The PDK used here is ASAP7 with modified .lib files: the timing, capacitance and power values were changed, while the .lef, .gds and wire RC files are unchanged. All results below are for the modified .lib, and differ from what the original PDK gives.

==> config.mk <==
export PLATFORM = asap7
export DESIGN_NAME = seq_multiplier32
export DESIGN_NICKNAME = d
export VERILOG_FILES = /design/src/rtl/mul_pkg.sv /design/src/rtl/fulladder32.sv /design/src/rtl/seq_multiplier32.sv
export SDC_FILE = /design/constraint.sdc
export NUM_CORES = 1
export LEC_CHECK = 0
export BUFFER_PORTS_ARGS = -buffer_cell BUFx2_ASAP7_75t_R
export CAP_MARGIN = 20
export CELL_PAD_IN_SITES_DETAIL_PLACEMENT = 0
export CELL_PAD_IN_SITES_GLOBAL_PLACEMENT = 1
export CORE_ASPECT_RATIO = 0.7
export CORE_MARGIN = 1
export CORE_UTILIZATION = 50
export CORNER = TC
export DETAILED_ROUTE_END_ITERATION = 16
export GPL_ROUTABILITY_DRIVEN = 1
export PLACE_DENSITY = 0.85
export SLEW_MARGIN = 5
export SYNTH_ARGS = -nofsm -noshare
export SYNTH_HDL_FRONTEND = slang
export SYNTH_SLANG_ARGS = --single-unit
export TC_NLDM_LIB_FILES = /design/modified/asap7sc7p5t_AO_RVT_TT_nldm_211120.lib /design/modified/asap7sc7p5t_INVBUF_RVT_TT_nldm_220122.lib /design/modified/asap7sc7p5t_OA_RVT_TT_nldm_211120.lib /design/modified/asap7sc7p5t_SIMPLE_RVT_TT_nldm_211120.lib /design/modified/asap7sc7p5t_SEQ_RVT_TT_nldm_220123.lib
==> constraint.sdc <==
# times in ps, capacitances in fF
create_clock -name clk -period 1452 [get_ports clk]
set_clock_uncertainty 20 [all_clocks]
set_input_delay 72.6 -clock clk [delete_from_list [all_inputs] [get_ports clk]]
set_output_delay 72.6 -clock clk [all_outputs]
set_load 10 [all_outputs]
==> src/rtl/mul_pkg.sv <==
// Shared types and constants for the sequential shift-and-add multiplier.
package mul_pkg;

  localparam int MUL_WIDTH = 32;
  localparam int MUL_ITER  = 32;
  localparam int MUL_CNT_W = 6;

  typedef enum logic [1:0] {
    IDLE = 2'b00,
    BUSY = 2'b01,
    DONE = 2'b10
  } state_t;

endpackage

==> src/rtl/fulladder32.sv <==
// 32-bit ripple adder with carry-in (Pin) and carry-out (Pout).
module fulladder32 (
  input  logic [31:0] A,
  input  logic [31:0] B,
  input  logic        Pin,
  output logic [31:0] S,
  output logic        Pout
);

  assign {Pout, S} = {1'b0, A} + {1'b0, B} + {32'h0, Pin};

endmodule

==> src/rtl/seq_multiplier32.sv <==
// Unsigned 32x32->64 shift-and-add multiplier: one fulladder32, 32 iterations, start/busy/valid.
// Optional MUL_ZERO_SKIP_EN: a zero operand completes straight to DONE without iterating.
module seq_multiplier32
  import mul_pkg::*;
#(
  parameter int WIDTH = MUL_WIDTH,
  parameter int CNT_W = MUL_CNT_W
) (
  input  logic        clk,
  input  logic        rst,
  input  logic        start,
  input  logic [31:0] A,
  input  logic [31:0] B,
  output logic        busy,
  output logic        valid,
  output logic [63:0] P
);

  if ((WIDTH != 32) || ((2 ** CNT_W) <= WIDTH)) begin : g_bad_param
    $error("seq_multiplier32: WIDTH must be 32 and CNT_W must hold WIDTH");
  end

  localparam logic [CNT_W-1:0] LAST_CNT = CNT_W'(MUL_ITER - 1);

  state_t           state;
  logic [31:0]      mcand;
  // The 65-bit accumulator's top bit is always zero between iterations, so only 64 bits are kept.
  logic [63:0]      acc;
  logic [CNT_W-1:0] cnt;

  logic [31:0] add_b;
  logic [31:0] sum;
  logic        cout;
  logic [63:0] next_acc;
  logic        zero_skip;

  // Addend selection: multiplicand when the current multiplier bit is set.
  always_comb begin
    add_b = 32'h0;
    if (acc[0]) begin
      add_b = mcand;
    end else begin
      add_b = 32'h0;
    end
  end

  fulladder32 u_adder (
    .A    (acc[63:32]),
    .B    (add_b),
    .Pin  (1'b0),
    .S    (sum),
    .Pout (cout)
  );

  assign next_acc = {cout, sum, acc[31:1]};

  // Zero-operand shortcut decision on the accepting edge.
  always_comb begin
    zero_skip = 1'b0;
`ifdef MUL_ZERO_SKIP_EN
    zero_skip = (A == 32'h0) || (B == 32'h0);
`else
    zero_skip = 1'b0;
`endif
  end

  // Control FSM, shift register and registered handshake outputs.
  always_ff @(posedge clk or posedge rst) begin
    if (rst) begin
      state <= IDLE;
      busy  <= 1'b0;
      valid <= 1'b0;
      P     <= 64'h0;
      cnt   <= '0;
      mcand <= 32'h0;
      acc   <= 64'h0;
    end else begin
      case (state)
        IDLE, DONE: begin
          if (start) begin
            cnt <= '0;
            if (zero_skip) begin
              state <= DONE;
              busy  <= 1'b0;
              valid <= 1'b1;
              P     <= 64'h0;
              mcand <= 32'h0;
              acc   <= 64'h0;
            end else begin
              state <= BUSY;
              busy  <= 1'b1;
              valid <= 1'b0;
              mcand <= A;
              acc   <= {32'h0, B};
            end
          end
        end
        BUSY: begin
          acc <= next_acc;
          cnt <= cnt + CNT_W'(1);
          if (cnt == LAST_CNT) begin
            state <= DONE;
            busy  <= 1'b0;
            valid <= 1'b1;
            P     <= next_acc;
          end
        end
        default: begin
          state <= IDLE;
          busy  <= 1'b0;
          valid <= 1'b0;
        end
      endcase
    end
  end

endmodule

==> asap7_excerpts/config.mk <==
# Excerpt of asap7/config.mk
# The design's config.mk overrides what is set with ?=.
export DONT_USE_CELLS          = *x1p*_ASAP7* *xp*_ASAP7*
export DONT_USE_CELLS          += SDF* ICG*
export MIN_ROUTING_LAYER       ?= M2
export MIN_CLK_ROUTING_LAYER   ?= M4
export MAX_ROUTING_LAYER       ?= M7
==> asap7_excerpts/tech.lef <==
# Excerpt of asap7/lef/asap7_tech_1x_201209.lef
LAYER M2
  TYPE ROUTING ;
  DIRECTION HORIZONTAL ;
  WIDTH 0.018 ;
  PITCH 0.045 0.036 ;
END M2
LAYER M3
  TYPE ROUTING ;
  DIRECTION VERTICAL ;
  PITCH 0.036 ;
  WIDTH 0.018 ;
END M3
LAYER M4
  TYPE ROUTING ;
  DIRECTION HORIZONTAL ;
  PITCH 0.048 ;
  WIDTH 0.024 ;
END M4
LAYER M5
  TYPE ROUTING ;
  DIRECTION VERTICAL ;
  PITCH 0.048 ;
  WIDTH 0.024 ;
END M5
LAYER M6
  TYPE ROUTING ;
  DIRECTION HORIZONTAL ;
  PITCH 0.064 ;
  WIDTH 0.032 ;
END M6
LAYER M7
  TYPE ROUTING ;
  DIRECTION VERTICAL ;
  PITCH 0.064 ;
  WIDTH 0.032 ;
  TYPE ROUTING ;
  DIRECTION VERTICAL ;
END M7
# Excerpt of asap7/lef/asap7sc7p5t_28_R_1x_220121a.lef
SITE asap7sc7p5t
  CLASS CORE ;
  SIZE 0.054 BY 0.270 ;
END asap7sc7p5t
==> asap7_excerpts/setRC.tcl <==
# Excerpt of asap7/setRC.tcl
# kohm/um and fF/um, for estimates until the routed wires are extracted.
set_layer_rc -layer M2 -resistance 4.62311E-02 -capacitance 1.84542E-01
set_layer_rc -layer M3 -resistance 3.63251E-02 -capacitance 1.53955E-01
set_layer_rc -layer M4 -resistance 2.03083E-02 -capacitance 1.89434E-01
set_layer_rc -layer M5 -resistance 1.93005E-02 -capacitance 1.71593E-01
set_layer_rc -layer M6 -resistance 1.18619E-02 -capacitance 1.76146E-01
set_layer_rc -layer M7 -resistance 1.25311E-02 -capacitance 1.47030E-01
set_wire_rc -signal -resistance 3.23151E-02 -capacitance 1.73323E-01
set_wire_rc -clock -resistance 5.13971E-02 -capacitance 1.44549E-01
==> asap7_excerpts/modified/cells.lib <==
/* Modified .lib (not the original ASAP7 values) */
/* Excerpt of the modified library that the flow read. It holds, for a selection of cell families,
   the type with the most total area after synthesis of the first run. Some cells of the worst setup
   path after synthesis of the first run are included. Delay tables are given for some arcs of that
   path, cut to the rows and columns near its slews and loads. Of an arc's conditions, only those
   that set its delay on the path are kept. The other tables are samples, cut to their first index
   points. Units and nominal conditions, the same in each file, are given once. Other cells,
   attributes and tables are omitted. */
/* /design/modified/asap7sc7p5t_AO_RVT_TT_nldm_211120.lib (modified) */
library (asap7sc7p5t_AO_RVT_TT_nldm_211120) {
  delay_model : table_lookup;
  capacitive_load_unit (1,ff);
  leakage_power_unit : "1pW";
  time_unit : "1ps";
  voltage_unit : "1V";
  nom_voltage : 0.7;
  lu_table_template (delay_template_7x7_x1) {
    variable_1 : input_net_transition;
    variable_2 : total_output_net_capacitance;
  }
  cell (AO21x1_ASAP7_75t_R) {
    area : 0.08748;
    leakage_power () {
      value : 97.0664;
    }
    pin (Y) {
      direction : output;
      function : "(A1 * A2) + (B)";
    }
    pin (A1) {
      direction : input;
      capacitance : 0.500422;
    }
    pin (A2) {
      direction : input;
      capacitance : 0.513018;
    }
    pin (B) {
      direction : input;
      capacitance : 0.513663;
    }
  }
  cell (AO32x1_ASAP7_75t_R) {
    area : 0.11664;
    pin (Y) {
      direction : output;
      function : "(A1 * A2 * A3) + (B1 * B2)";
      timing () {
        related_pin : "A3";
        timing_sense : positive_unate;
        timing_type : combinational;
        when : "(A1 * A2 * B1 * !B2)";
        cell_fall (delay_template_7x7_x1) {
          index_1 ("10, 20");
          index_2 ("0.72, 1.44");
          values ( \
            "30.3166, 33.6518", \
            "32.9026, 36.2461" \
          );
        }
      }
    }
    pin (A1) {
      direction : input;
      capacitance : 0.452159;
    }
    pin (A2) {
      direction : input;
      capacitance : 0.375185;
    }
    pin (A3) {
      direction : input;
      capacitance : 0.418794;
    }
    pin (B1) {
      direction : input;
      capacitance : 0.398746;
    }
    pin (B2) {
      direction : input;
      capacitance : 0.36102;
    }
  }
}
/* /design/modified/asap7sc7p5t_INVBUF_RVT_TT_nldm_220122.lib (modified) */
library (asap7sc7p5t_INVBUF_RVT_TT_nldm_211120) {
  lu_table_template (delay_template_7x7_x1) {
    variable_1 : input_net_transition;
    variable_2 : total_output_net_capacitance;
  }
  cell (BUFx2_ASAP7_75t_R) {
    area : 0.0729;
    leakage_power () {
      value : 170.532;
    }
    pin (Y) {
      direction : output;
      function : "A";
    }
    pin (A) {
      direction : input;
      capacitance : 0.577021;
    }
  }
  cell (BUFx3_ASAP7_75t_R) {
    area : 0.08748;
    pin (Y) {
      direction : output;
      function : "A";
      timing () {
        related_pin : "A";
        timing_sense : positive_unate;
        timing_type : combinational;
        cell_fall (delay_template_7x7_x1) {
          index_1 ("10, 20, 40, 80");
          index_2 ("2.88, 5.76, 11.52");
          values ( \
            "33.1119, 39.161, 49.9039", \
            "39.0206, 45.0362, 55.5065", \
            "49.1977, 55.4128, 66.1956", \
            "63.2852, 69.8629, 81.0146" \
          );
        }
      }
    }
    pin (A) {
      direction : input;
      capacitance : 0.679957;
    }
  }
  cell (INVx1_ASAP7_75t_R) {
    area : 0.04374;
    leakage_power () {
      value : 62.9253;
    }
    pin (Y) {
      direction : output;
      function : "!A";
      timing () {
        related_pin : "A";
        timing_sense : negative_unate;
        timing_type : combinational;
        cell_fall (delay_template_7x7_x1) {
          index_1 ("80, 160, 320");
          index_2 ("0.72, 1.44, 2.88, 5.76");
          values ( \
            "17.5311, 23.9551, 33.5286, 47.6139", \
            "22.7437, 31.5513, 44.8092, 64.3656", \
            "28.8935, 40.9039, 59.171, 86.1816" \
          );
        }
      }
    }
    pin (A) {
      direction : input;
      capacitance : 0.818305;
    }
  }
}
/* /design/modified/asap7sc7p5t_OA_RVT_TT_nldm_211120.lib (modified) */
library (asap7sc7p5t_OA_RVT_TT_nldm_211120) {
  lu_table_template (delay_template_7x7_x1) {
    variable_1 : input_net_transition;
    variable_2 : total_output_net_capacitance;
  }
  power_lut_template (power_template_7x7_x1) {
    variable_1 : input_transition_time;
    variable_2 : total_output_net_capacitance;
  }
  cell (OA21x2_ASAP7_75t_R) {
    area : 0.10206;
    leakage_power () {
      value : 186.713;
    }
    pin (Y) {
      direction : output;
      function : "(A1 * B) + (A2 * B)";
      timing () {
        related_pin : "B";
        timing_sense : positive_unate;
        timing_type : combinational;
        when : "(A1 * !A2)";
        cell_fall (delay_template_7x7_x1) {
          index_1 ("5, 10, 20");
          index_2 ("1.44, 2.88, 5.76");
          values ( \
            "16.9089, 19.8966, 25.0504", \
            "18.7101, 21.695, 26.8477", \
            "22.3075, 25.2924, 30.4652" \
          );
        }
      }
      internal_power () {
        related_pin : "B";
        when : "(!A1 * A2)";
        rise_power (power_template_7x7_x1) {
          index_1 ("5, 10, 20");
          index_2 ("1.44, 2.88");
          values ( \
            "0.197377, 0.206915", \
            "0.193169, 0.20242", \
            "0.188414, 0.192696" \
          );
        }
      }
    }
    pin (A1) {
      direction : input;
      capacitance : 0.560231;
    }
    pin (A2) {
      direction : input;
      capacitance : 0.59074;
    }
    pin (B) {
      direction : input;
      capacitance : 0.578381;
    }
  }
}
/* /design/modified/asap7sc7p5t_SIMPLE_RVT_TT_nldm_211120.lib (modified) */
library (asap7sc7p5t_SIMPLE_RVT_TT_nldm_211120) {
  lu_table_template (delay_template_7x7_x1) {
    variable_1 : input_net_transition;
    variable_2 : total_output_net_capacitance;
  }
  power_lut_template (power_template_7x7_x1) {
    variable_1 : input_transition_time;
    variable_2 : total_output_net_capacitance;
  }
  cell (AND2x2_ASAP7_75t_R) {
    area : 0.08748;
    leakage_power () {
      value : 91.3695;
    }
    pin (Y) {
      direction : output;
      function : "(A * B)";
      timing () {
        related_pin : "A";
        timing_sense : positive_unate;
        timing_type : combinational;
        cell_rise (delay_template_7x7_x1) {
          index_1 ("5, 10, 20");
          index_2 ("1.44, 2.88");
          values ( \
            "29.04, 34.3949", \
            "30.8502, 36.189", \
            "34.3002, 39.6298" \
          );
        }
      }
    }
    pin (A) {
      direction : input;
      capacitance : 0.555825;
    }
    pin (B) {
      direction : input;
      capacitance : 0.60527;
    }
  }
  cell (FAx1_ASAP7_75t_R) {
    area : 0.20412;
    pin (CON) {
      direction : output;
      function : "(!A * !B) + (!A * !CI) + (!B * !CI)";
      timing () {
        related_pin : "B";
        timing_sense : negative_unate;
        timing_type : combinational;
        when : "(!A * CI)";
        cell_rise (delay_template_7x7_x1) {
          index_1 ("10, 20");
          index_2 ("1.44, 2.88");
          values ( \
            "40.4034, 56.9634", \
            "45.0344, 61.6041" \
          );
        }
      }
    }
    pin (SN) {
      direction : output;
      function : "(A * B * !CI) + (A * !B * CI) + (!A * B * CI) + (!A * !B * !CI)";
    }
    pin (A) {
      direction : input;
      capacitance : 2.30197;
    }
    pin (B) {
      direction : input;
      capacitance : 2.51585;
    }
    pin (CI) {
      direction : input;
      capacitance : 1.88302;
    }
  }
  cell (MAJx2_ASAP7_75t_R) {
    area : 0.13122;
    leakage_power () {
      value : 220.238;
    }
    pin (Y) {
      direction : output;
      function : "(A * B) + (A * C) + (B * C)";
    }
    pin (A) {
      direction : input;
      capacitance : 0.752999;
    }
    pin (B) {
      direction : input;
      capacitance : 1.42091;
    }
    pin (C) {
      direction : input;
      capacitance : 1.20835;
    }
  }
  cell (NAND2x1_ASAP7_75t_R) {
    area : 0.08748;
    leakage_power () {
      value : 81.1996;
    }
    pin (Y) {
      direction : output;
      function : "(!A) + (!B)";
      timing () {
        related_pin : "B";
        timing_sense : negative_unate;
        timing_type : combinational;
        cell_rise (delay_template_7x7_x1) {
          index_1 ("5, 10, 20, 40");
          index_2 ("1.44, 2.88");
          values ( \
            "20.2094, 30.5256", \
            "23.1767, 33.5144", \
            "29.5326, 39.8666", \
            "39.6216, 52.5997" \
          );
        }
      }
    }
    pin (A) {
      direction : input;
      capacitance : 0.891165;
    }
    pin (B) {
      direction : input;
      capacitance : 0.891298;
    }
  }
  cell (NOR2x1_ASAP7_75t_R) {
    area : 0.08748;
    leakage_power () {
      value : 82.0628;
    }
    pin (Y) {
      direction : output;
      function : "(!A * !B)";
      timing () {
        related_pin : "A";
        timing_sense : negative_unate;
        timing_type : combinational;
        cell_rise (delay_template_7x7_x1) {
          index_1 ("5, 10");
          index_2 ("0.72, 1.44");
          values ( \
            "11.8701, 15.4584", \
            "13.7931, 17.4097" \
          );
        }
      }
    }
    pin (A) {
      direction : input;
      capacitance : 1.35184;
    }
    pin (B) {
      direction : input;
      capacitance : 1.37319;
    }
  }
  cell (OR2x2_ASAP7_75t_R) {
    area : 0.08748;
    leakage_power () {
      value : 195.242;
    }
    pin (Y) {
      direction : output;
      function : "(A) + (B)";
    }
    pin (A) {
      direction : input;
      capacitance : 0.597926;
    }
    pin (B) {
      direction : input;
      capacitance : 0.614502;
    }
  }
  cell (OR4x1_ASAP7_75t_R) {
    area : 0.10206;
    pin (Y) {
      direction : output;
      function : "(A) + (B) + (C) + (D)";
      timing () {
        related_pin : "D";
        timing_sense : positive_unate;
        timing_type : combinational;
        cell_fall (delay_template_7x7_x1) {
          index_1 ("20, 40, 80");
          index_2 ("0.72, 1.44");
          values ( \
            "49.0408, 54.0988", \
            "53.2719, 58.3152", \
            "59.3442, 64.5451" \
          );
        }
      }
    }
    pin (A) {
      direction : input;
      capacitance : 0.703487;
    }
    pin (B) {
      direction : input;
      capacitance : 0.651189;
    }
    pin (C) {
      direction : input;
      capacitance : 0.646377;
    }
    pin (D) {
      direction : input;
      capacitance : 0.669334;
    }
  }
  cell (TIEHIx1_ASAP7_75t_R) {
    area : 0.04374;
    leakage_power () {
      value : 1.15742;
    }
    pin (H) {
      direction : output;
      function : "1";
    }
  }
  cell (XNOR2x2_ASAP7_75t_R) {
    area : 0.16038;
    leakage_power () {
      value : 153.749;
    }
    pin (Y) {
      direction : output;
      function : "(A * B) + (!A * !B)";
      timing () {
        related_pin : "A";
        timing_sense : negative_unate;
        timing_type : combinational;
        when : "!B";
        cell_fall (delay_template_7x7_x1) {
          index_1 ("10, 20");
          index_2 ("1.44, 2.88");
          values ( \
            "61.6536, 67.9715", \
            "67.0582, 73.3495" \
          );
        }
      }
      internal_power () {
        related_pin : "B";
        when : "!A";
        rise_power (power_template_7x7_x1) {
          index_1 ("5, 10");
          index_2 ("1.44, 2.88, 5.76");
          values ( \
            "0.685567, 0.696541, 0.707323", \
            "0.680025, 0.690543, 0.700931" \
          );
        }
      }
    }
    pin (A) {
      direction : input;
      capacitance : 1.26445;
    }
    pin (B) {
      direction : input;
      capacitance : 1.22245;
    }
  }
}
/* /design/modified/asap7sc7p5t_SEQ_RVT_TT_nldm_220123.lib (modified) */
library (asap7sc7p5t_SEQ_RVT_TT_nldm_220123) {
  lu_table_template (delay_template_7x7) {
    variable_1 : input_net_transition;
    variable_2 : total_output_net_capacitance;
  }
  power_lut_template (passive_power_template_7x1) {
    variable_1 : input_transition_time;
  }
  cell (DFFASRHQNx1_ASAP7_75t_R) {
    area : 0.37908;
    leakage_power () {
      value : 181.79;
    }
    pin (QN) {
      direction : output;
      function : "IQN";
      timing () {
        related_pin : "CLK";
        timing_sense : non_unate;
        timing_type : rising_edge;
        cell_fall (delay_template_7x7) {
          index_1 ("5, 10");
          index_2 ("0.72, 1.44, 2.88");
          values ( \
            "58.0711, 64.5276, 74.6099", \
            "59.9709, 66.4423, 76.5294" \
          );
        }
      }
    }
    pin (CLK) {
      direction : input;
      capacitance : 0.518447;
      internal_power () {
        when : "(!D * !RESETN * !SETN * !QN)";
        rise_power (passive_power_template_7x1) {
          index_1 ("5, 10, 20");
          values ( \
            "0.440573, 0.435778, 0.427726" \
          );
        }
      }
    }
    pin (D) {
      direction : input;
      capacitance : 0.62908;
    }
    pin (RESETN) {
      direction : input;
      capacitance : 0.828565;
    }
    pin (SETN) {
      direction : input;
      capacitance : 1.20898;
    }
    ff (IQN,IQNN) {
      clear : "!SETN";
      clocked_on : "CLK";
      next_state : "!D";
      preset : "!RESETN";
    }
  }
}
# results with the modified .lib
=== Word-level counts from Yosys, hierarchy flattened ===
Cells that the tools add are included.

* Add/sub/neg operators: 2
* Equality and inequality tests: 5
* Multiplexer cells: 14
* Reduce and logical (&&, ||, !) cells: 7

{| class="wikitable"
|+ Operators with widths
! cell !! number
|-
| $pmux W64 S2 || 1
|-
| $mux W64 || 1
|-
| $add A32 B32 Y33 || 1
|-
| $mux W32 || 1
|-
| $pmux W6 S2 || 1
|-
| $reduce_and A2 Y1 || 4
|-
| $add A6 B1 Y6 const B || 1
|-
| $eq A6 B5 Y1 const B || 1
|-
| $mux W6 || 1
|-
| $mux W1 || 4
|-
| $mux W2 || 2
|-
| $ne A2 B2 Y1 const B || 2
|-
| $pmux W1 S2 || 2
|-
| $pmux W2 S2 || 1
|-
| $eq A2 B1 Y1 const B || 1
|-
| $eq A2 B2 Y1 const B || 1
|-
| $logic_not A2 Y1 || 1
|-
| $reduce_bool A2 Y1 || 1
|-
| $reduce_or A2 Y1 || 1
|}

* Bits in registers: 170
* Input bits: 67
* Logic and storage cells: 35

=== Logic depth before layout (Yosys ltp) ===
Gate-level depths: netlist of the first run.

* Depth after elaboration: 4
* Mapped depth: 17
* Depth with buffers taken out: 11

=== Hierarchy ===
A second synthesis of the first run with hierarchy kept.

* Cell total of the unflattened synthesis: 1110
* Area total of the unflattened synthesis: 154.300 um^2

{| class="wikitable"
|+ By module, submodules not included
! module !! instances !! cells each !! area an instance (um^2) !! seq. area each (um^2)
|-
| seq_multiplier32 || 1 || 800 || 119.089 || 63.685
|-
| fulladder32 || 1 || 310 || 35.211 || 0.000
|}

=== Least setup slack after synthesis of the first run ===
OpenSTA, ideal clock, no wires.

* Path kind: flip-flop to flip-flop
* Start: reg acc[0]
* End: reg acc[51]
* Setup time: 9.6 ps
* Arrival time: 747.4 ps
* Data required time: 1422.4 ps
* Path slack: 675.0 ps
* Cell stages (with the launch flop): 18
* Period minus slack after synthesis: 777.0 ps
* Cell sequence: DFFASRHQNx1 -> BUFx6f -> BUFx6f -> BUFx3 -> BUFx3 -> BUFx2 -> OR2x2 -> FAx1 -> INVx1 -> OR4x1 -> OA21x2 -> AO32x1 -> AO21x1 -> NAND2x1 -> AO21x1 -> XNOR2x2 -> AO32x1 -> BUFx2

* Word-level cells in the longest chain between the ends: 3

{| class="wikitable"
|+ Ends and longest elaborated chain
! item !! line !! text
|-
| start: declaration || seq_multiplier32.sv:28 || <nowiki>logic [63:0] acc;</nowiki>
|-
| start signal: assignment || seq_multiplier32.sv:94 || <nowiki>acc <= {32'h0, B};</nowiki>
|-
| start signal: assignment || seq_multiplier32.sv:99 || <nowiki>acc <= next_acc;</nowiki>
|-
| $mux W32 || seq_multiplier32.sv:40 || <nowiki>if (acc[0]) begin</nowiki>
|-
| $add A32 B32 Y33 || fulladder32.sv:10 || <nowiki>assign {Pout, S} = {1'b0, A} + {1'b0, B} + {32'h0, Pin};</nowiki>
|-
| $pmux W64 S2 || seq_multiplier32.sv:78 || <nowiki>case (state)</nowiki>
|}

Every way passes these cells.
A chain may end at the register's enable or synchronous reset.

=== Worst setup path after layout of the first run ===
Same ends and word-level chain as after synthesis.

=== Use of the excerpt's cells after synthesis of the first run ===
{| class="wikitable"
|+ Cells by type
! cell type !! number !! total area (um^2)
|-
| DFFASRHQNx1 || 168 || 63.685
|-
| OA21x2 || 122 || 12.451
|-
| XNOR2x2 || 62 || 9.944
|-
| BUFx2 || 101 || 7.363
|-
| AO21x1 || 76 || 6.648
|-
| OR2x2 || 74 || 6.474
|-
| INVx1 || 146 || 6.386
|-
| AO32x1 || 48 || 5.599
|-
| OR4x1 || 40 || 4.082
|-
| AND2x2 || 44 || 3.849
|-
| NAND2x1 || 44 || 3.849
|-
| BUFx3 || 38 || 3.324
|-
| NOR2x1 || 29 || 2.537
|-
| MAJx2 || 9 || 1.181
|-
| FAx1 || 1 || 0.204
|-
| TIEHIx1 || 1 || 0.044
|-
| types not in the excerpt (28) || 277 || 33.330
|-
| total || 1280 || 170.950
|}

=== Cell delays on the worst setup path before layout of the first run ===
OpenSTA, ideal clock, no wires.

* Path kind: flip-flop to flip-flop
* Launch clock arrival: 0.0 ps

{| class="wikitable"
|+ Arcs
! cell type !! arc !! transitions !! input transition (ps) !! load (fF) !! arc delay (ps) !! arrival at the output (ps)
|-
| DFFASRHQNx1 || CLK->QN || rise->fall || 0.0 || 1.30 || 61.4 || 61.4
|-
| BUFx6f || A->Y || fall->fall || 29.4 || 7.23 || 44.0 || 105.3
|-
| BUFx6f || A->Y || fall->fall || 21.6 || 7.02 || 39.9 || 145.3
|-
| BUFx3 || A->Y || fall->fall || 20.7 || 6.73 || 47.2 || 192.4
|-
| BUFx3 || A->Y || fall->fall || 31.7 || 7.73 || 54.7 || 247.2
|-
| BUFx2 || A->Y || fall->fall || 35.7 || 7.90 || 65.8 || 313.0
|-
| OR2x2 || A->Y || fall->fall || 49.9 || 2.52 || 44.9 || 357.9
|-
| FAx1 || B->CON || fall->rise || 19.4 || 2.04 || 51.7 || 409.6
|-
| INVx1 || A->Y || rise->fall || 85.6 || 2.17 || 29.5 || 439.1
|-
| OR4x1 || D->Y || fall->fall || 33.5 || 0.57 || 50.8 || 489.9
|-
| OA21x2 || B->Y || fall->fall || 16.9 || 1.00 || 20.3 || 510.2
|-
| AO32x1 || B1->Y || fall->fall || 9.9 || 1.59 || 32.6 || 542.8
|-
| AO21x1 || A1->Y || fall->fall || 17.1 || 2.01 || 27.7 || 570.6
|-
| NAND2x1 || B->Y || fall->rise || 17.6 || 1.49 || 28.4 || 598.9
|-
| AO21x1 || A1->Y || rise->rise || 36.1 || 1.26 || 24.3 || 623.3
|-
| XNOR2x2 || A->Y || rise->fall || 15.5 || 0.93 || 62.4 || 685.7
|-
| AO32x1 || A3->Y || fall->fall || 17.9 || 0.58 || 31.7 || 717.4
|-
| BUFx2 || A->Y || fall->fall || 10.7 || 0.63 || 30.1 || 747.4
|}

* Arrival time: 747.4 ps
* Data required time: 1422.4 ps
* Path slack: 675.0 ps

# results with the modified .lib
==> out/results.ini, run 1 <==
[timing]
post-route-period-util = 0.492
max-slew-margin-rel = 0.144
worst_pin_slew_ps = 274
drv_slew = 0
fmax_ghz = 1.40
setup-violations-final = 0
hold_viol = 0
hold_ws_ps = 4.12
rsz0062_at_grt = no
period_needed_ps = 714
finalSetupTns_ps = 0
finalWorstSetupSlack_ps = 738

[drt]
wl_per_cell_um = 2.27
ant_nets = 0
drc = 0
via_count = 13220
vias_per_cell = 7.67
dr.pass1.iters = 4
drtIter0Drc = 451
routed_wl_um = 3910

[yosys]
synth.distinct_cells = 44
syn_area_per_cell_um2 = 0.134
synth_top_cell_by_area = DFFASRHQNx1
synth-async-reset-ratio = 1.00
ys_warn_count = 1
syn_inst = 1280
netlist_area_um2 = 171
synthTopCellsByArea = DFFASRHQNx1, OA21x2, XNOR2x2, BUFx2, AO21x1
synth-seq-cells = 168
ys.flop_type = DFFASRHQNx1
synth_top_area_frac = 0.373
seq_area_frac_synth = 0.373

[global_route]
gr-usage-m3 = 0.207
gr-usage-m4 = 0.0363
grtUsagem2 = 0.291
grt-ovfl-total = 0
grt_pass1_wl_um = 6130
grt_max_degree = 84
grt_pass1_vias = 11950
grtUsageTotal = 0.113
busiest_layer = M2

[clock_network]
ctsResizeCount = 0
cts.reportedPaths.clkPinSlew_ps = 28
clk_latency_ps = 146
htreeDepth = 4
cts-root-buf = BUFx8
cts_tree = done
postCtsSetupBuffers = 0
cts_buffers = 17
clk_path_buf_depth = 2
cts.sinks = 168

[setup_path]
r2r-start = acc[0]
r2r_end = acc[51]
startpoint = acc[0]
r2r_cells = 12
ff2ff_setup_slack_ps = 738
setup.worst_path.end_class = flip-flop
startpoint_type = flip-flop
path_class = reg2reg
critPathMaxFanout = 83
crit_arrival_ps = 824
worstPathRequired_ps = 1562

[power]
p_per_area_nw_per_um2 = 7840
power_leakage_uw = 0.140
vdd_drop_max_uv = 3600

[floorplanning]
dieHeight_um = 17.5
rows = 57
die_area_um2 = 421
io_pins = 133
core_region_area_um2 = 339
start_util = 0.504
die_width_um = 24.1

[layout]
antenna_cells = 0
drive_gt1_frac = 0.420
final_util = 0.583
num-nets-final = 1665
area.growth.synth_to_final_pct = 15.7
fill_cells = 1853

[hold_path]
hp-start = B[13]
hold_depth = 5
holdPathEnd = acc[13]
hold_class = in2reg

[job]
cap_viol_max_count = 0

[place]
gp_congestion = 0.587
dp_worst_setup_slack_ps = 753
dp_hpwl_um = 2630
port_buffers = 132

[status]
status = complete, no violations

[worst max-delay path, stage by stage (launching register included)]
cell and delay, ps:
DFFASRHQNx1 81, BUFx6f 86, OR3x2 96, FAx1 58, INVx1 33, OR4x1 52, OA21x2 22, AO32x1 35
AO21x1 31, NAND2x1 35, AO21x1 28, XNOR2x2 67, AO32x1 33
[metal layers]
| layer | wire length [um] | up-vias |
|---|---|---|
| M1 | - | 4791 |
| M2 | 1570 | 7366 |
| M3 | 1770 | 946 |
| M4 | 484 | 117 |
| M5 | 93 | 0 |
| M6 | 0 | 0 |
| M7 | 0 | - |
[cell families after synthesis]
kind of cell	share of synthesized area
buffers and inverters	0.112
AND/OR/NAND/NOR	0.192
AO/OA/AOI/OAI	0.232
adder cells (fa/ha/maj)	0.00810
XOR/XNOR	0.0827
other	0.000256
flip-flops	0.373
[state kept, by name, indices dropped and copies added (netlist names)]
signal	count
P	64
acc	64
mcand	32
cnt	6
state	2
[where the power goes]
group	switching (uW)	internal (uW)
combinational	378	474
clock	75.1	145
sequential	108	370
total	562	989
[synthesized netlist by cell type, types with 38 or more instances]
cell type    count
AND2x2          44
XNOR2x2         62
NAND2x1         44
OA21x2         122
INVx1          146
AO32x1          48
AOI21x1         43
OR3x1           66
DFFASRHQNx1    168
BUFx2          101
OR4x1           40
OR2x2           74
AO21x1          76
BUFx3           38
[through the flow]
stage               instances  instance area [um2]  total power [uW]
finish                   1724                  198              1550
global route             1724                  198              1590
CTS                      1722                  198              1550
detailed placement       1552                  180              1320
global placement         1552                  180              1310
floorplan                1447                  178              1340
[layout by cell type (no fill, tap or decap), types with 48 or more instances in the layout]
master / count
DFFASRHQNx1: 168
XNOR2x2: 62
OR3x1: 66
AO32x1: 48
AO21x1: 76
BUFx2: 273
OR2x2: 74
INVx1: 145
TIEHIx1: 168
OA21x2: 122
[how the worst max path moves through the flow]
stage                     endpoint  slack (ps)  cells after the start
after detailed placement   acc[51]         753                     12
after CTS                  acc[51]         739                     12
after global routing       acc[51]         733                     12
after floorplan            acc[51]         675                     17
final                      acc[51]         738                     12
after global placement     acc[51]         761                     12
[layout make-up]
cell class	count	area, um2	share of cell area
multi-input cells	812	88.0	0.445
flip-flops and latches	168	63.7	0.322
repair buffers	284	21.1	0.107
inverters	146	6.43	0.0325
tie cells	168	7.35	0.0371
clock buffers	20	6.25	0.0316
well taps	114	3.32	0.0168
clock inverters	12	1.66	0.00840
[what timing repair did]
item,4_1_cts,5_1_grt
hold buffers,138,2
setup endpoints to repair,0,0
endpoints found under the hold margin,140,2
Note: power is estimated with default switching activity, not from simulation.
==> run 2: changes to the inputs <==
CORE_UTILIZATION = 44   (was 50)
PLACE_DENSITY = 0.8   (was 0.85)
clock period = 630 ps   (was 1452 ps; I/O delays follow)
# results with the modified .lib
==> out/results.ini, run 2 (synthesized netlist as in run 1, its figures left out) <==
[status]
status = complete, no violations

[layout]
num-nets-final = 1773
drive_gt1_frac = 0.458
layout_commonest_cell = BUFx2
regArea_um2 = 63.7
fill_cells = 2022
multiInputGateArea_um2 = 88.1
antenna_cells = 0
final_util = 0.548
area.growth.synth_to_final_pct = 21.9
most-common-layout-cells = BUFx2, DFFASRHQNx1, TIEHIx1
reg.largest.list = P x64, acc x64, mcand x32

[clock_network]
clk_latency_ps = 147
cts.reportedPaths.clkPinSlew_ps = 27
cts_tree = done
cts_buffers = 17
cts-root-buf = BUFx8
clk_path_buf_depth = 2
htreeDepth = 4
cts.sinks = 168

[power]
switching_share = 0.357
p_int_uw = 2400
p_sw_uw = 1340
vdd_drop_max_uv = 5160
p_clk_frac = 0.140
p_per_area_nw_per_um2 = 17900
power_leakage_uw = 0.158
combPwrFrac = 0.570
seq_power_share = 0.290

[setup_path]
r2r-start = acc[0]
r2r_end = acc[51]
path_class = reg2reg
ff2ff_setup_slack_ps = 7
startpoint_type = flip-flop
max_stage_delay_ps = 109
critPathMaxFanout = 6
setup.worst_path.end_class = flip-flop
worstPathRequired_ps = 739
crit_chain = BUFx3 > OR2x2 > FAx1 > INVx1 > OR4x1 > OA21x2 > AO32x1 > AO21x1 > NAND2x2 > AO21x1 > XNOR2x2 > AO32x1
slowest_stage = DFFASRHQNx1
crit_arrival_ps = 732
r2r_cells = 12

[drt]
ant_nets = 0
top_layer = M5
drtIter0Drc = 427
routed-wl-m3_um = 1850
routed_wl_um = 4040
via_count = 13689
wl_per_cell_um = 2.20
drc = 0
vias_per_cell = 7.45
dr.pass1.iters = 4
m2_length_um = 1670
dr_wl_m4_um = 422

[timing]
hold_viol = 0
drv_slew = 0
worst_pin_slew_ps = 268
max-slew-margin-rel = 0.164
setup-violations-final = 0
post-route-period-util = 0.989
finalSetupTns_ps = 0
finalWorstSetupSlack_ps = 6.96
hold_ws_ps = 4.95
period_needed_ps = 623
fmax_ghz = 1.61

[global_route]
grtUsageTotal = 0.102
grt-ovfl-total = 0
grt_pass1_wl_um = 6230
grt_max_degree = 81
grt_pass1_vias = 12274

[floorplanning]
die_width_um = 25.6
rows = 60
io_pins = 133
die_area_um2 = 473
core_region_area_um2 = 381
dieHeight_um = 18.5
start_util = 0.449

[place]
gp_congestion = 0.580
port_buffers = 132
dp_hpwl_um = 2710
dp_worst_setup_slack_ps = 31.6

[hold_path]
hold_class = in2reg
hold_depth = 6
hp-start = A[27]
holdPathEnd = mcand[27]

[job]
cap_viol_max_count = 0

run 2: cell count changes in the layout (fill, tap and decap cells not counted), moves of 2 or more:
| cell | change |
|---|---|
| BUFx16f | +2 |
| BUFx2 | +85 |
| BUFx24 | +2 |
| BUFx3 | +16 |
| CKINVDCx6p67 | +2 |
| INVx3 | -2 |
| INVx5 | -2 |
| INVx6 | +2 |
run 2: what timing repair did:
item / 4_1_cts / 5_1_grt
endpoints found under the hold margin: 117 / 1
setup endpoints to repair: 0 / 21
hold buffers: 226 / 1
setup buffers: 0 / 4
run 2: routing by layer:
metal	track usage	vias to the layer above
M1	-	5008
M2	0.270	7690
M3	0.188	882
M4	0.0268	109
M5	0.0204	0
M6	0	0
M7	0	-
run 2: cell type report:
| class | count | area share |
|---|---|---|
| multi-input combinational | 812 | 0.423 |
| sequential | 168 | 0.306 |
| timing repair buffer | 392 | 0.147 |
| tie | 168 | 0.0353 |
| inverter | 146 | 0.0308 |
| clock buffer | 19 | 0.0297 |
| tap | 120 | 0.0168 |
| clock inverter | 13 | 0.0125 |
run 2: worst max-delay path by stage:
stage               endpoint  slack, ps    from  cells past startpoint
floorplan            acc[51]        -65  acc[0]                     17
global placement     acc[57]         34  acc[0]                      9
detailed placement   acc[60]         32  acc[0]                      9
CTS                  acc[60]         19  acc[0]                      9
global route         acc[51]         -3  acc[0]                     12
finish               acc[51]          7  acc[0]                     12
run 2: metrics by stage:
stage          cells  area, um2  total power [uW]
2_1_floorplan   1447        179              3120
3_3_place_gp    1573        182              3060
3_5_place_dp    1573        182              3070
4_1_cts         1831        207              3710
5_1_grt         1838        208              3840
6_report        1838        208              3740
run 2: power by group through the flow:
| stage | combinational (uW) | clock, uW | sequential, uW |
|---|---|---|---|
| global placement | 1960 | 0 | 1100 |
| finish | 2130 | 524 | 1080 |
| floorplan | 2170 | 0 | 943 |
| global route | 2200 | 540 | 1100 |
| detailed placement | 1970 | 0 | 1100 |
| CTS | 2090 | 528 | 1080 |
run 2: critical path, delay by kind of cell (launching register included):
kind	cells	cell delay [ps]
flip-flops	1	109
AO/OA/AOI/OAI	5	148
AND/OR/NAND/NOR	3	117
adder cells (fa/ha/maj)	1	52
XOR/XNOR	1	65
buffers and inverters	2	94
==> run 3: changes to the inputs <==
CORE_UTILIZATION = 43   (was 44)
PLACE_DENSITY = 0.78   (was 0.8)
SYNTH_HIERARCHICAL = 1   (was unset)
SYNTH_MINIMUM_KEEP_SIZE = 0   (was unset)
# results with the modified .lib
==> out/results.ini, run 3 <==
[clock_network]
clk_latency_ps = 143
cts_tree = done
clk_path_buf_depth = 2
cts.sinks = 168
cts-root-buf = BUFx8
htreeDepth = 4
cts_buffers = 17
cts.reportedPaths.clkPinSlew_ps = 26

[drt]
drc = 0
dr.pass1.iters = 4
drtIter0Drc = 386
via_count = 12491
vias_per_cell = 7.14
ant_nets = 0
routed_wl_um = 3710
wl_per_cell_um = 2.12

[yosys]
synth_top_cell_by_area = DFFASRHQNx1
synth_top_area_frac = 0.413
synth_common_cells = DFFASRHQNx1, INVx1, OA21x2, BUFx2, OR5x1
syn_area_per_cell_um2 = 0.139
synth.distinct_cells = 42
ys_warn_count = 33
syn_inst = 1110
seq_area_frac_synth = 0.413
synth-async-reset-ratio = 1.00
synth-seq-cells = 168
netlist_area_um2 = 154
ys.flop_type = DFFASRHQNx1
synthTopCellsByArea = DFFASRHQNx1, OA21x2, BUFx2, OR5x1, XOR2x2
post-synth-top-count-cell = DFFASRHQNx1

[layout]
num-nets-final = 1689
fin_cells = 1749
most-common-layout-cells = BUFx2, DFFASRHQNx1, TIEHIx1
layout_commonest_cell = BUFx2
antenna_cells = 0
reg.largest.list = P x64, acc x64, mcand x32
area.growth.synth_to_final_pct = 29.6
final_util = 0.566
drive_gt1_frac = 0.491

[setup_path]
r2r_cells = 11
r2r_end = P[60]
crit_arrival_ps = 774
r2r-start = acc[0]
critPathMaxFanout = 14
startpoint_type = flip-flop
path_class = reg2reg
ff2ff_setup_slack_ps = -32
worstPathRequired_ps = 742
setup.worst_path.end_class = flip-flop

[floorplanning]
rows = 58
core_region_area_um2 = 353
start_util = 0.437
io_pins = 133
die_width_um = 24.6
dieHeight_um = 17.8
die_area_um2 = 440

[hold_path]
holdPathEnd = mcand[0]
hold_depth = 6
hold_class = in2reg
hp-start = A[0]

[place]
gp_congestion = 0.591
port_buffers = 132
dp_worst_setup_slack_ps = -26.2
place_inst = 1462
dp_hpwl_um = 2450

[power]
p_per_area_nw_per_um2 = 19500
power_leakage_uw = 0.148
power.total_uw = 3900
vdd_drop_max_uv = 5720

[global_route]
grt-ovfl-total = 0
grt_max_degree = 67
grt_pass1_vias = 11545
grt_pass1_wl_um = 5890
grtUsageTotal = 0.103

[timing]
hold_ws_ps = 13.2
post-route-period-util = 1.05
worst_pin_slew_ps = 249
hold_viol = 0
finalWorstSetupSlack_ps = -32.3
max-slew-margin-rel = 0.222
rsz0062_at_grt = yes
fmax_ghz = 1.51
period_needed_ps = 662
drv_slew = 0
setup-violations-final = 17

[job]
cap_viol_max_count = 0

[status]
violations = negative setup slack
status = complete, but fails checks

run 3: logic make-up (layout without fill, tap and decap cells):
| family | count (synthesis) | after routing | share of synthesized area |
|---|---|---|---|
| xor gates and xnor gates | 60 | 60 | 0.0631 |
| and+or+nand+nor | 301 | 301 | 0.189 |
| buffers and inverters | 276 | 632 | 0.107 |
| DFF | 168 | 168 | 0.413 |
| other | 2 | 169 | 0.000567 |
| AOI/OAI and AO/OA | 268 | 268 | 0.197 |
| adders and majority gates | 35 | 35 | 0.0307 |
run 3: worst max-delay path by stage:
| stage | startpoint | endpoint | slack (ps) | depth (start not counted) |
|---|---|---|---|---|
| finish | acc[0] | P[60] | -32 | 11 |
| global route | acc[0] | P[60] | -44 | 11 |
| CTS | acc[0] | P[58] | -28 | 12 |
| detailed placement | acc[0] | P[60] | -26 | 11 |
| global placement | acc[0] | P[60] | -20 | 11 |
| floorplan | acc[0] | P[57] | 4 | 14 |
run 3: layout make-up:
cell class	instances	area (um2)
Fill cell	1863	154
Multi-Input combinational cell	664	74.8
Sequential cell	168	63.7
Timing Repair Buffer	454	35.4
Clock buffer	23	7.57
Tie cell	169	7.39
Inverter	146	6.47
Tap cell	116	3.38
Clock inverter	9	1.28
run 3: report_power, final:
group          switching (uW)  internal (uW)  total [uW]
clock                     166            399         565
sequential               95.3            919        1010
combinational            1060           1270        2320
total                    1320           2580        3900
run 3: worst max-delay path, stage by stage, from the launching register on:
cell,delay [ps]
DFFASRHQNx1,96
BUFx24,70
NOR2x1,42
XOR2x2,85
AND4x2,69
AND3x4,47
AND3x1,41
INVx1,10
OA211x2,35
XNOR2x1,40
OR5x1,59
OA21x2,22
run 3: per-layer routing:
metal	vias to the layer above	wire length, um	global-route usage
M1	4667	-	-
M2	6929	1560	0.265
M3	794	1700	0.196
M4	101	372	0.0269
M5	0	79	0.0194
M6	0	0	0
M7	-	0	0
run 3: per-stage QoR:
step / instance area, um2 / setup TNS, ps
6_report: 200 / -277
5_1_grt: 200 / -593
4_1_cts: 200 / -274
3_5_place_dp: 171 / -145
3_3_place_gp: 171 / -74.4
2_1_floorplan: 162 / 0
run 3: repair_timing:
| action | in CTS | in global routing |
|---|---|---|
| endpoints found under the setup margin | 18 | 27 |
| pin swaps | 47 | 29 |
| setup buffers | 3 | 2 |
| hold endpoints to repair | 121 | 0 |
| cloned | 2 | 0 |
| hold buffers | 248 | 0 |
